`src/rtl/core_pkg.sv`:
```
// Shared core definitions: uop width, last-flag position and uop field layout.
// Field positions are informational; the sequencer treats uops as opaque.
package core_pkg;

  localparam int UOP_W        = 20;
  localparam int UOP_LAST_BIT = UOP_W;

  // Field bit positions within a uop, used only for decoding in benches.
  localparam int UOP_ALU_FN_HI   = 19;
  localparam int UOP_ALU_FN_LO   = 16;
  localparam int UOP_USE_CARRY   = 15;
  localparam int UOP_LD          = 14;
  localparam int UOP_WR          = 13;
  localparam int UOP_WR_FLAGS    = 12;
  localparam int UOP_DEST_HI     = 11;
  localparam int UOP_DEST_LO     = 8;
  localparam int UOP_WB_ADDR     = 7;
  localparam int UOP_SEL_K       = 6;
  localparam int UOP_B_HI        = 5;
  localparam int UOP_B_LO        = 3;
  localparam int UOP_A_HI        = 2;
  localparam int UOP_A_LO        = 0;

  // Number of entries a bundle occupies (1..3); a count of 3 saturates to 3 entries.
  function automatic logic [1:0] push_len(input logic [1:0] uop_count);
    logic [1:0] n;
    case (uop_count)
      2'd0:    n = 2'd1;
      2'd1:    n = 2'd2;
      default: n = 2'd3;
    endcase
    return n;
  endfunction

endpackage

```
`src/rtl/uop_ram.sv`:
```
// Uop storage: up to three consecutive writes per cycle starting at base,
// indices wrap naturally at DEPTH; one asynchronous read port.
module uop_ram #(
  parameter int DEPTH = 8,
  parameter int W     = 21,
  localparam int AW   = $clog2(DEPTH)
) (
  input  logic          clk,
  input  logic          we,
  input  logic [AW-1:0] base,
  input  logic [1:0]    n,
  input  logic [W-1:0]  wdata_0,
  input  logic [W-1:0]  wdata_1,
  input  logic [W-1:0]  wdata_2,
  input  logic [AW-1:0] raddr,
  output logic [W-1:0]  rdata
);

  logic [W-1:0] mem [DEPTH];

  always_ff @(posedge clk) begin
    if (we) mem[base] <= wdata_0;
    if (we && n >= 2'd2) mem[base + AW'(1)] <= wdata_1;
    if (we && n == 2'd3) mem[base + AW'(2)] <= wdata_2;
  end

  assign rdata = mem[raddr];

endmodule

```
`src/rtl/uop_sequencer.sv`:
```
// Micro-op issue queue: accepts whole decoder bundles, issues one uop per cycle
// in execution order and tags the final uop of each instruction.
module uop_sequencer
  import core_pkg::push_len;
#(
  parameter int DEPTH = 8,
  parameter int UOP_W = core_pkg::UOP_W
) (
  input  logic                     clk,
  input  logic                     a_rst,
  input  logic                     hold,
  input  logic                     flush,
  output logic                     feed_req,
  input  logic                     feed_ack,
  input  logic [UOP_W-1:0]         uop_0,
  input  logic [UOP_W-1:0]         uop_1,
  input  logic [UOP_W-1:0]         uop_2,
  input  logic [1:0]               uop_count,
  input  logic                     exec_ready,
  output logic [UOP_W-1:0]         uop,
  output logic                     uop_valid,
  output logic                     uop_last,
  output logic [$clog2(DEPTH):0]   level
);

  localparam int AW = $clog2(DEPTH);
  localparam int CW = AW + 1;
  localparam logic [CW-1:0] FILL_MAX = CW'(DEPTH - 3);

  logic [AW-1:0] wr_ptr, rd_ptr;
  logic [CW-1:0] count;
  logic [1:0]    push_n;
  logic          push, pop;
  logic [UOP_W:0] ent_0, ent_1, ent_2, head;

  assign push_n    = push_len(uop_count);
  assign feed_req  = ~hold & (count <= FILL_MAX);
  assign push      = feed_ack & feed_req & ~flush;
  assign uop_valid = (count != '0);
  assign pop       = uop_valid & exec_ready & ~hold;

  // Entries in execution order; the last flag rides on uop_0 only.
  always_comb begin
    ent_0 = {1'b1, uop_0};
    ent_1 = '0;
    ent_2 = '0;
    case (push_n)
      2'd2: begin
        ent_0 = {1'b0, uop_1};
        ent_1 = {1'b1, uop_0};
      end
      2'd3: begin
        ent_0 = {1'b0, uop_2};
        ent_1 = {1'b0, uop_1};
        ent_2 = {1'b1, uop_0};
      end
      default: ;
    endcase
  end

  uop_ram #(.DEPTH(DEPTH), .W(UOP_W + 1)) u_ram (
    .clk     (clk),
    .we      (push),
    .base    (wr_ptr),
    .n       (push_n),
    .wdata_0 (ent_0),
    .wdata_1 (ent_1),
    .wdata_2 (ent_2),
    .raddr   (rd_ptr),
    .rdata   (head)
  );

  always_ff @(posedge clk or negedge a_rst) begin
    if (!a_rst) begin
      wr_ptr <= '0;
      rd_ptr <= '0;
      count  <= '0;
    end else if (flush) begin
      count  <= '0;
      rd_ptr <= wr_ptr;
    end else begin
      if (push) wr_ptr <= wr_ptr + AW'(push_n);
      if (pop)  rd_ptr <= rd_ptr + AW'(1);
      count <= count + (push ? CW'(push_n) : CW'(0)) - (pop ? CW'(1) : CW'(0));
    end
  end

  assign uop      = uop_valid ? head[UOP_W-1:0] : '0;
  assign uop_last = uop_valid & head[UOP_W];
  assign level    = count;

endmodule

```
`config.mk`:
```
export PLATFORM = asap7
export DESIGN_NAME = uop_sequencer
export DESIGN_NICKNAME = d
export VERILOG_FILES = /design/src/rtl/core_pkg.sv /design/src/rtl/uop_ram.sv /design/src/rtl/uop_sequencer.sv
export SDC_FILE = /design/constraint.sdc
export NUM_CORES = 1
export LEC_CHECK = 0
export BUFFER_PORTS_ARGS = -buffer_cell BUFx3_ASAP7_75t_R
export CAP_MARGIN = 40
export CORE_MARGIN = 1
export CORE_UTILIZATION = 56
export CORNER = TC
export CTS_BUF_LIST = BUFx16f_ASAP7_75t_R
export DETAILED_ROUTE_END_ITERATION = 16
export HOLD_SLACK_MARGIN = 5.0
export PLACE_DENSITY = 0.79
export SKIP_CTS_REPAIR_TIMING = 1
export SLEW_MARGIN = 25
export SYNTH_ARGS = -nofsm -noshare
export SYNTH_HDL_FRONTEND = slang
export SYNTH_SLANG_ARGS = --single-unit
```
`constraint.sdc`:
```
# times in ps, capacitances in fF
create_clock -name clk -period 367 [get_ports clk]
set_input_delay 73.4 -clock clk [delete_from_list [all_inputs] [get_ports clk]]
set_output_delay 73.4 -clock clk [all_outputs]
set_load 2 [all_outputs]
```
==> impl_metrics.toml, run 1 <==
[status]
outcome = "complete, but fails checks"
violations = "negative setup slack"

[synthesis]
synthCells = 1655
ys_types = 37
synth_most_common_cell = "AO21x1"
ys_warn_count = 1
syn_area_sq_um = 194.6
yosysTopAreaCell = "DFFHQNx1"
synth_seq_area_share_pct = 27.12
synthArstFlopShare_pct = 5.618
synthDominantCellAreaShare_pct = 25.18
synthTopCellsByCount = "181 x AO21x1, 168 x DFFHQNx1, 162 x BUFx2, 159 x OA211x2, 153 x INVx1"
ys_top_cells_by_area = "DFFHQNx1 25%, OA211x2 9.5%, AO21x1 8.1%, BUFx2 6.1%, NAND2x1 5.8%"
syn_avg_cell_area_sq_um = 0.1176
synth_ff_type = "DFFHQNx1"
ys_seq_elements = 178

[floorplanning]
fp.dieW_microns = 20.64
num_rows = 68
io_pins = 95
die_h_microns = 20.64
core_area_sq_um = 341.1
die-area_sq_um = 426.0
initial_core_util_pct = 57.05

[timing]
rsz0062_at_grt = "true"
finalSetupTns_ps = -651.1
finClkSkew_ps = 6.083
post-route-period-util_pct = 110.2
worst_slew_margin_rel_pct = 58.69
setup_ws_ps = -37.33
clock.fmax_mhz = 2473
hold_viol = 0
worst_pin_slew_ps = 132.2
drv_slew = 0
setup_viol = 35
fin_hold_ws_ps = 20.93
min_period_ps = 404.3

[routing]
via_per_inst = 9.902
wl_m3_microns = 3127
vias = 18850
wl_m4_microns = 1458
first_pass_iters = 5
top_layer_used = "M7"
drtAntennaViolNets = 0
m2Wirelength_microns = 1774
drtIter0Drc = 747
wl_per_cell_microns = 3.573
drc = 0
drt_wl_total_microns = 6803

[critical_path]
max_stage_delay_ps = 58
start_kind = "register"
slowest_stage = "DFFASRHQNx1"
crit_required_ps = 294
path_max_fanout = 12
crit_type = "register to output pin"
cpLargestDelayFamily = "buffers and inverters"
critPathBufInv = 5
path_common_cell = "BUFx6f"
cp.arrival_ps = 331
path_cells = "BUFx6f > INVx5 > BUFx6f > BUFx4f > OA211x2 > OR3x1 > AND3x1 > BUFx3"
reg2reg_setup_slack_ps = -4
critPathCaptureType = "output pin"

[placement]
io_buffers = 94
dpl.hpwl_microns = 4274
gp_congestion = 0.6422
dpl-instance-area_sq_um = 208.1

[cells_and_area]
diodes = 0
nNetsFinal = 1825
drive_gt1_share_pct = 40.44
multiInputGateArea_sq_um = 122.0
area_growth_pct = 12.99
fill_cells = 1747
regArea_sq_um = 52.78
fin_area_sq_um = 219.9

[grt]
grt_max_degree = 48
grt.total_usage_pct = 17.82
grt_pass1_vias = 15850
grt_overflow = 0
grt_first_pass_wirelength_microns = 9309

[cts]
cts_tree = "done"
clock_sinks = 178
clkLatencyLatePin_ps = 63
cts_buffers = 17
clkTransAtPathRegs_ps = 14
ctsLongestPathBuffers = 2
htree_levels = 4
cts-root-buf = "BUFx16f"

[flow_run]
cap_violations = 0

[power]
total_leakage_power_nw = 202.2
pwr_density_cell_mw_per_mm2 = 18730
ir_drop_v = 0.006760

[hold_path]
hold_path_class = "input port to asynchronous set/reset pin"
-- registers in the layout, indices dropped and copies added (netlist names) --
register	flops
level	4
wr_ptr	3
u_ram.mem	168
rd_ptr	3
-- layout by cell type (no fill, tap or decap), drive strengths merged --
cell type	Yosys	layout
OA31	7	7
AO22	17	17
NOR3	1	1
FA	2	2
DFFHQN	168	168
AO211	4	4
OR2	7	7
AND2	109	109
AO222	24	24
AO21	181	181
INV	155	166
OAI21	9	9
XNOR2	6	6
AO221	58	58
NAND2	129	129
XOR2	1	1
OA211	159	159
BUF	179	272
AOI22	54	54
OAI22	16	16
NOR2	17	17
AND4	77	77
AND5	1	1
OR5	1	1
AO32	23	23
AOI21	8	8
OA21	97	97
AND3	48	48
OR3	58	58
OR4	28	28
DFFASRHQN	10	10
TIEHI	1	10
-- final timing paths --
path / start / to / cells past startpoint
worst min register to register: u_ram.mem[1][17] / u_ram.mem[1][17] / 1
worst max-delay path: rd_ptr[0] / uop[5] / 8
worst min-delay path: a_rst / wr_ptr[0] / 2
min in group clk: flush / level[1] / 2
max in group asynchronous: a_rst / rd_ptr[1] / 2
worst max register to register: level[2] / u_ram.mem[4][13] / 8
-- power by group --
| group | internal, mW | total [mW] | leakage, nW | switching [mW] |
|---|---|---|---|---|
| clock network | 0.401 | 0.666 | 11.6 | 0.265 |
| logic | 1.07 | 2.19 | 151 | 1.12 |
| registers | 1.08 | 1.27 | 40.0 | 0.181 |
-- routing by layer --
metal  global-route usage, %  vias up
M4                     7.806      454
M1                         -     6298
M5                     5.628       58
M7                         0        -
M2                     38.20     9567
M6                    0.1755        4
M3                     35.42     2473
-- metrics by stage --
step	power [mW]	setup slack (ps)	cells	utilization (%)
detailed placement	3.280	0.6001	1847	61.00
global placement	3.256	4.703	1847	61.00
CTS	3.929	-43.62	1879	63.22
global route	4.188	-39.43	1904	64.46
finish	4.117	-37.33	1904	64.46
floorplan	2.850	-13.71	1664	-
-- logic make-up after synthesis --
family                     share of synthesized area [%]
adders and majority gates                         0.2098
xor gates and xnor gates                          0.5770
buffers and inverters                              10.42
other                                            0.02248
AOI/OAI and AO/OA                                  39.36
and+or+nand+nor                                    22.28
DFF                                                27.12
-- layout make-up --
cell class / count / share of cell area, %
Tap cell: 136 / 1.804
Inverter: 155 / 3.130
Clock buffer: 21 / 3.064
Tie cell: 10 / 0.1990
Clock inverter: 11 / 0.3714
Sequential cell: 178 / 24.01
Timing Repair Buffer: 251 / 11.95
Multi-Input combinational cell: 1142 / 55.47
(Power assumes the default switching activity.)
==> inputs of run 2 (changes only) <==
Settings changed: BUFFER_PORTS_ARGS -buffer_cell BUFx3_ASAP7_75t_R to unset, CORE_UTILIZATION 56 to 27, DONT_BUFFER_PORTS set to 1, PLACE_DENSITY 0.79 to unset.
==> run 2 against run 1 <==
  * The run still ends with negative setup slack unresolved
  * Clock skew up 2.1 ps
  * Critical endpoint is now uop[7]
  * Fmax grew 5.5%
  * Critical path depth fell by 1
  * Wire length increased by 3.3%
  * Sequential cell count did not move
==> impl_metrics.toml, run 2 (synthesis results as in run 1) <==
[floorplanning]
io_pins = 95
die-area_sq_um = 832.0
core_area_sq_um = 715.9
initial_core_util_pct = 27.18
die_h_microns = 28.85
num_rows = 99
fp.dieW_microns = 28.85

[timing]
setup_viol = 21
finClkSkew_ps = 8.149
clock.fmax_mhz = 2610
setup_ws_ps = -16.20
post-route-period-util_pct = 104.4
min_period_ps = 383.2
rsz0062_at_grt = "true"
worst_slew_margin_rel_pct = 54.49
hold_viol = 0
drv_slew = 0
worst_pin_slew_ps = 145.6

[routing]
drtAntennaViolNets = 0
wl_m4_microns = 1182
first_pass_iters = 5
drt_wl_total_microns = 7025
drtIter0Drc = 512
vias = 17920
via_per_inst = 9.434
wl_m3_microns = 3295
drc = 0
m2Wirelength_microns = 2356
wl_per_cell_microns = 3.699

[cts]
clock_sinks = 178
clkTransAtPathRegs_ps = 15
cts-root-buf = "BUFx16f"
cts_buffers = 17
cts_tree = "done"
ctsLongestPathBuffers = 2
htree_levels = 4
clkLatencyLatePin_ps = 64

[power]
power.internal_mw = 2.430
pwr_density_cell_mw_per_mm2 = 18620
total_leakage_power_nw = 187.9
pwr-share-comb_pct = 51.9
p_clk_share_pct = 16.0
sw_frac_of_total_pct = 38.52
switchingPower_mw = 1.523
seq_power_share_pct = 32.1
finalPower_mw = 3.953
ir_drop_v = 0.006007

[cells_and_area]
final_common_cell = "AO21x1"
largest_reg_flops = 168
area_growth_pct = 9.103
diodes = 0
drive_gt1_share_pct = 37.31
mostFrequentLayoutCells = "181 x AO21x1, 168 x DFFHQNx1, 159 x OA211x2"
nNetsFinal = 1708
fin_area_sq_um = 212.3
fill_cells = 3232
largest-register = "u_ram.mem"

[critical_path]
max_stage_delay_ps = 60
cp.arrival_ps = 310
cpLargestDelayFamily = "simple AND/OR/NAND/NOR gates"
crit_required_ps = 294
crit_type = "register to output pin"
path_max_fanout = 17
slowest_stage = "DFFASRHQNx1"
critPathBufInv = 3
path_cells = "BUFx6f > INVx3 > BUFx12f > NAND2x1 > OA211x2 > OR3x1 > AND3x2"
start_kind = "register"
critPathCaptureType = "output pin"

[hold_path]
hold_path_class = "input port to asynchronous set/reset pin"

[grt]
grt_pass1_vias = 15060
grt_max_degree = 70
grt_first_pass_wirelength_microns = 9589
grt.total_usage_pct = 9.551
grt_overflow = 0

[placement]
io_buffers = 0
dpl.hpwl_microns = 4777
gp_congestion = 0.6066
dpl-instance-area_sq_um = 200.9

[flow_run]
cap_violations = 0

[status]
outcome = "complete, but fails checks"
violations = "negative setup slack"
run 2: layer usage:
metal	global-route usage, %	share of wire [%]	up-vias
M7	0	0	-
M1	-	-	6066
M5	1.846	2.7	4
M2	22.03	34	9794
M3	18.80	47	1871
M6	0	0.028	0
M4	3.898	17	181
run 2: area by class of cell:
cell class	count	area, sq um	area share, %
Tie cell	10	0.4374	0.2060
Multi-Input combinational cell	1143	122.3	57.63
Clock inverter	13	0.9914	0.4670
Sequential cell	178	52.78	24.86
Timing Repair Buffer	133	15.56	7.328
Inverter	155	6.867	3.235
Clock buffer	19	6.094	2.871
Tap cell	248	7.232	3.406
run 2: power by group through the flow:
stage	Clock [mW]	Sequential (mW)	Combinational (mW)
final	0.634	1.27	2.05
after global routing	0.648	1.28	2.11
after CTS	0.630	1.27	1.90
after detailed placement	0	1.28	1.89
after global placement	0	1.28	1.88
after floorplan	0	1.26	1.59
run 2: final timing paths:
| path | from | endpoint | slack [ps] | cells past startpoint |
|---|---|---|---|---|
| min in group clk | flush | rd_ptr[1] | 13 | 1 |
| min | a_rst | level[2] | 9 | 1 |
| max | rd_ptr[0] | uop[7] | -16 | 7 |
| min reg2reg | u_ram.mem[1][17] | u_ram.mem[1][17] | 53 | 1 |
| max in group asynchronous | a_rst | wr_ptr[2] | 337 | 1 |
| max reg2reg | level[3] | u_ram.mem[6][4] | 3 | 7 |
run 2: metrics by stage:
stage | setup WS, ps | utilization [%] | setup TNS (ps) | hold slack, ps | std cells
CTS | -31.70 | 29.04 | -822.3 | -20.52 | 1880
global placement | -3.307 | 28.05 | -23.23 | 52.05 | 1848
finish | -16.20 | 29.65 | -268.4 | 9.387 | 1899
detailed placement | -7.878 | 28.05 | -63.32 | 52.59 | 1848
global route | -22.10 | 29.65 | -402.4 | 8.581 | 1899
floorplan | -13.71 | - | -13.71 | 50.90 | 1664
==> inputs of run 3 (changes only) <==
--- a/config.mk
+++ b/config.mk
@@ -7,5 +7,5 @@
 export LEC_CHECK = 0
 export CAP_MARGIN = 40
-export CORE_MARGIN = 1
+export CORE_MARGIN = 0.75
 export CORE_UTILIZATION = 27
 export CORNER = TC
==> constraint.sdc (replaced) <==
# times in ps, capacitances in fF
create_clock -name clk -period 367 [get_ports clk]
set_input_delay 18.35 -clock clk [delete_from_list [all_inputs] [get_ports clk]]
set_output_delay 18.35 -clock clk [all_outputs]
set_load 2 [all_outputs]
==> run 3 against run 2 <==
  * The flow still finishes with violations (negative setup slack)
  * Critical path depth did not move
  * Total power fell by 1.9%
  * Count of clock-buffer cells in the layout fell by 2
  * Non-clock buffer count rose by 54
  * Setup slack improved by 13 ps
  * Wire length rose by 3.8%
  * Clock power fell by 5.2%
  * Sequential power barely moved
  * Register-to-register slack got worse by 6 ps
  * Via count rose by 2.8%
  * Highest routed layer unchanged
==> impl_metrics.toml, run 3 (synthesis results as in run 1) <==
[hold_path]
hold_path_class = "input port to register"
holdPathStages = 3
hold_end = "u_ram.mem[4][0]"
hp-start = "uop_0[0]"

[cts]
clock_sinks = 178
clkLatencyLatePin_ps = 66
clkTransAtPathRegs_ps = 14
cts_tree = "done"
htree_levels = 4
cts-root-buf = "BUFx16f"
ctsLongestPathBuffers = 2
cts_buffers = 17

[timing]
setup_ws_ps = -3.052
worst_slew_margin_rel_pct = 52.47
finClkSkew_ps = 9.115
clock.fmax_mhz = 2702
post-route-period-util_pct = 100.8
worst_pin_slew_ps = 152.1
finalSetupTns_ps = -16.82
drv_slew = 0
min_period_ps = 370.1
setup_viol = 9
hold_viol = 0

[routing]
m2Wirelength_microns = 2499
drc = 0
drt_wl_total_microns = 7290
first_pass_iters = 4
vias = 18410
drtAntennaViolNets = 0
wl_per_cell_microns = 3.731
wl_m4_microns = 1212
via_per_inst = 9.423
wl_m3_microns = 3355
drtIter0Drc = 589

[floorplanning]
initial_core_util_pct = 27.12
fp.dieW_microns = 28.35
core_area_sq_um = 717.4
die-area_sq_um = 803.4
io_pins = 95
die_h_microns = 28.35
num_rows = 99

[grt]
grt_first_pass_wirelength_microns = 9541
grt_max_degree = 114
grt_pass1_vias = 14720
grt_overflow = 0
grt.total_usage_pct = 9.926

[power]
total_leakage_power_nw = 187.6
ir_drop_v = 0.005900
pwr_density_cell_mw_per_mm2 = 18110
finalPower_mw = 3.879

[critical_path]
reg2reg_to = "u_ram.mem[4][16]"
crit_type = "register to register"
start_kind = "register"
crit_required_ps = 415
reg2reg_from = "level[2]"
critPathCaptureType = "register"
path_max_fanout = 63
cp.arrival_ps = 418
reg2reg_setup_slack_ps = -3
ff2ff_path_depth = 7

[cells_and_area]
nNetsFinal = 1763
diodes = 0
mostFrequentLayoutCells = "181 x AO21x1, 168 x DFFHQNx1, 159 x OA211x2"
area_growth_pct = 10.09
final_common_cell = "AO21x1"
drive_gt1_share_pct = 38.63
multiInputGateArea_sq_um = 122.5
fill_cells = 3328
regArea_sq_um = 52.78
fin_util_pct = 29.86
largest_reg_flops = 168
largest-register = "u_ram.mem"

[placement]
io_buffers = 0
dpl.hpwl_microns = 4663
gp_congestion = 0.6017

[status]
outcome = "complete, but fails checks"
violations = "negative setup slack"

[flow_run]
cap_violations = 0
==> run 3: changes by cell type in the layout (fill, tap and decap cells not counted), sizes merged <==
| cell | delta |
|---|---|
| AND5 | +1 |
| BUF | +52 |
| INV | +2 |
==> run 3: per-layer routing <==
layer / vias to the layer above / track usage, % / part of all wire [%]
M1: 6180 / - / -
M2: 10010 / 23.64 / 34
M3: 2005 / 19.09 / 46
M4: 207 / 3.791 / 17
M5: 8 / 1.936 / 2.9
M6: 0 / 0 / 0.14
M7: - / 0 / 0
==> run 3: how the worst max path moves through the flow <==
| stage | from | to | slack [ps] | cells after the start |
|---|---|---|---|---|
| floorplan | level[2] | level[2] | -14 | 11 |
| global placement | level[2] | u_ram.mem[0][12] | -5 | 6 |
| detailed placement | level[2] | u_ram.mem[7][18] | -8 | 6 |
| CTS | level[3] | u_ram.mem[0][12] | -20 | 6 |
| global route | level[2] | u_ram.mem[6][16] | -4 | 7 |
| finish | level[2] | u_ram.mem[4][16] | -3 | 7 |
==> run 3: layout make-up <==
| type | instances | share of cell area [%] |
|---|---|---|
| multi-input combinational | 1144 | 57.20 |
| sequential | 178 | 24.64 |
| clock buffer | 17 | 2.545 |
| timing repair buffer | 187 | 8.296 |
| tap | 248 | 3.376 |
| tie | 10 | 0.2042 |
| inverter | 155 | 3.206 |
| clock inverter | 15 | 0.5377 |
==> run 3: through the flow <==
step                      hold slack [ps]  worst slack (ps)  cells  instance area, sq um
after floorplan                    -2.813            -13.71   1664                 195.6
after global placement             -2.567            -4.899   1824                 198.6
after detailed placement           -2.515            -7.505   1824                 198.6
after CTS                          -80.68            -19.89   1856                 205.2
after global routing                5.189            -3.563   1954                 214.2
final                               5.932            -3.052   1954                 214.2
==> run 3: critical path, stage by stage (launching register included) <==
cell	delay, ps
DFFASRHQNx1	75
OR2x2	35
AND5x2	49
BUFx6f	28
BUFx10	29
AND4x1	49
AO21x1	17
AO221x1	26
==> run 3: power breakdown <==
group          total, mW  switching [mW]  internal [mW]
clock network      0.601           0.268          0.333
logic               2.01            1.07          0.941
registers           1.27           0.185           1.08
total               3.88            1.52           2.36
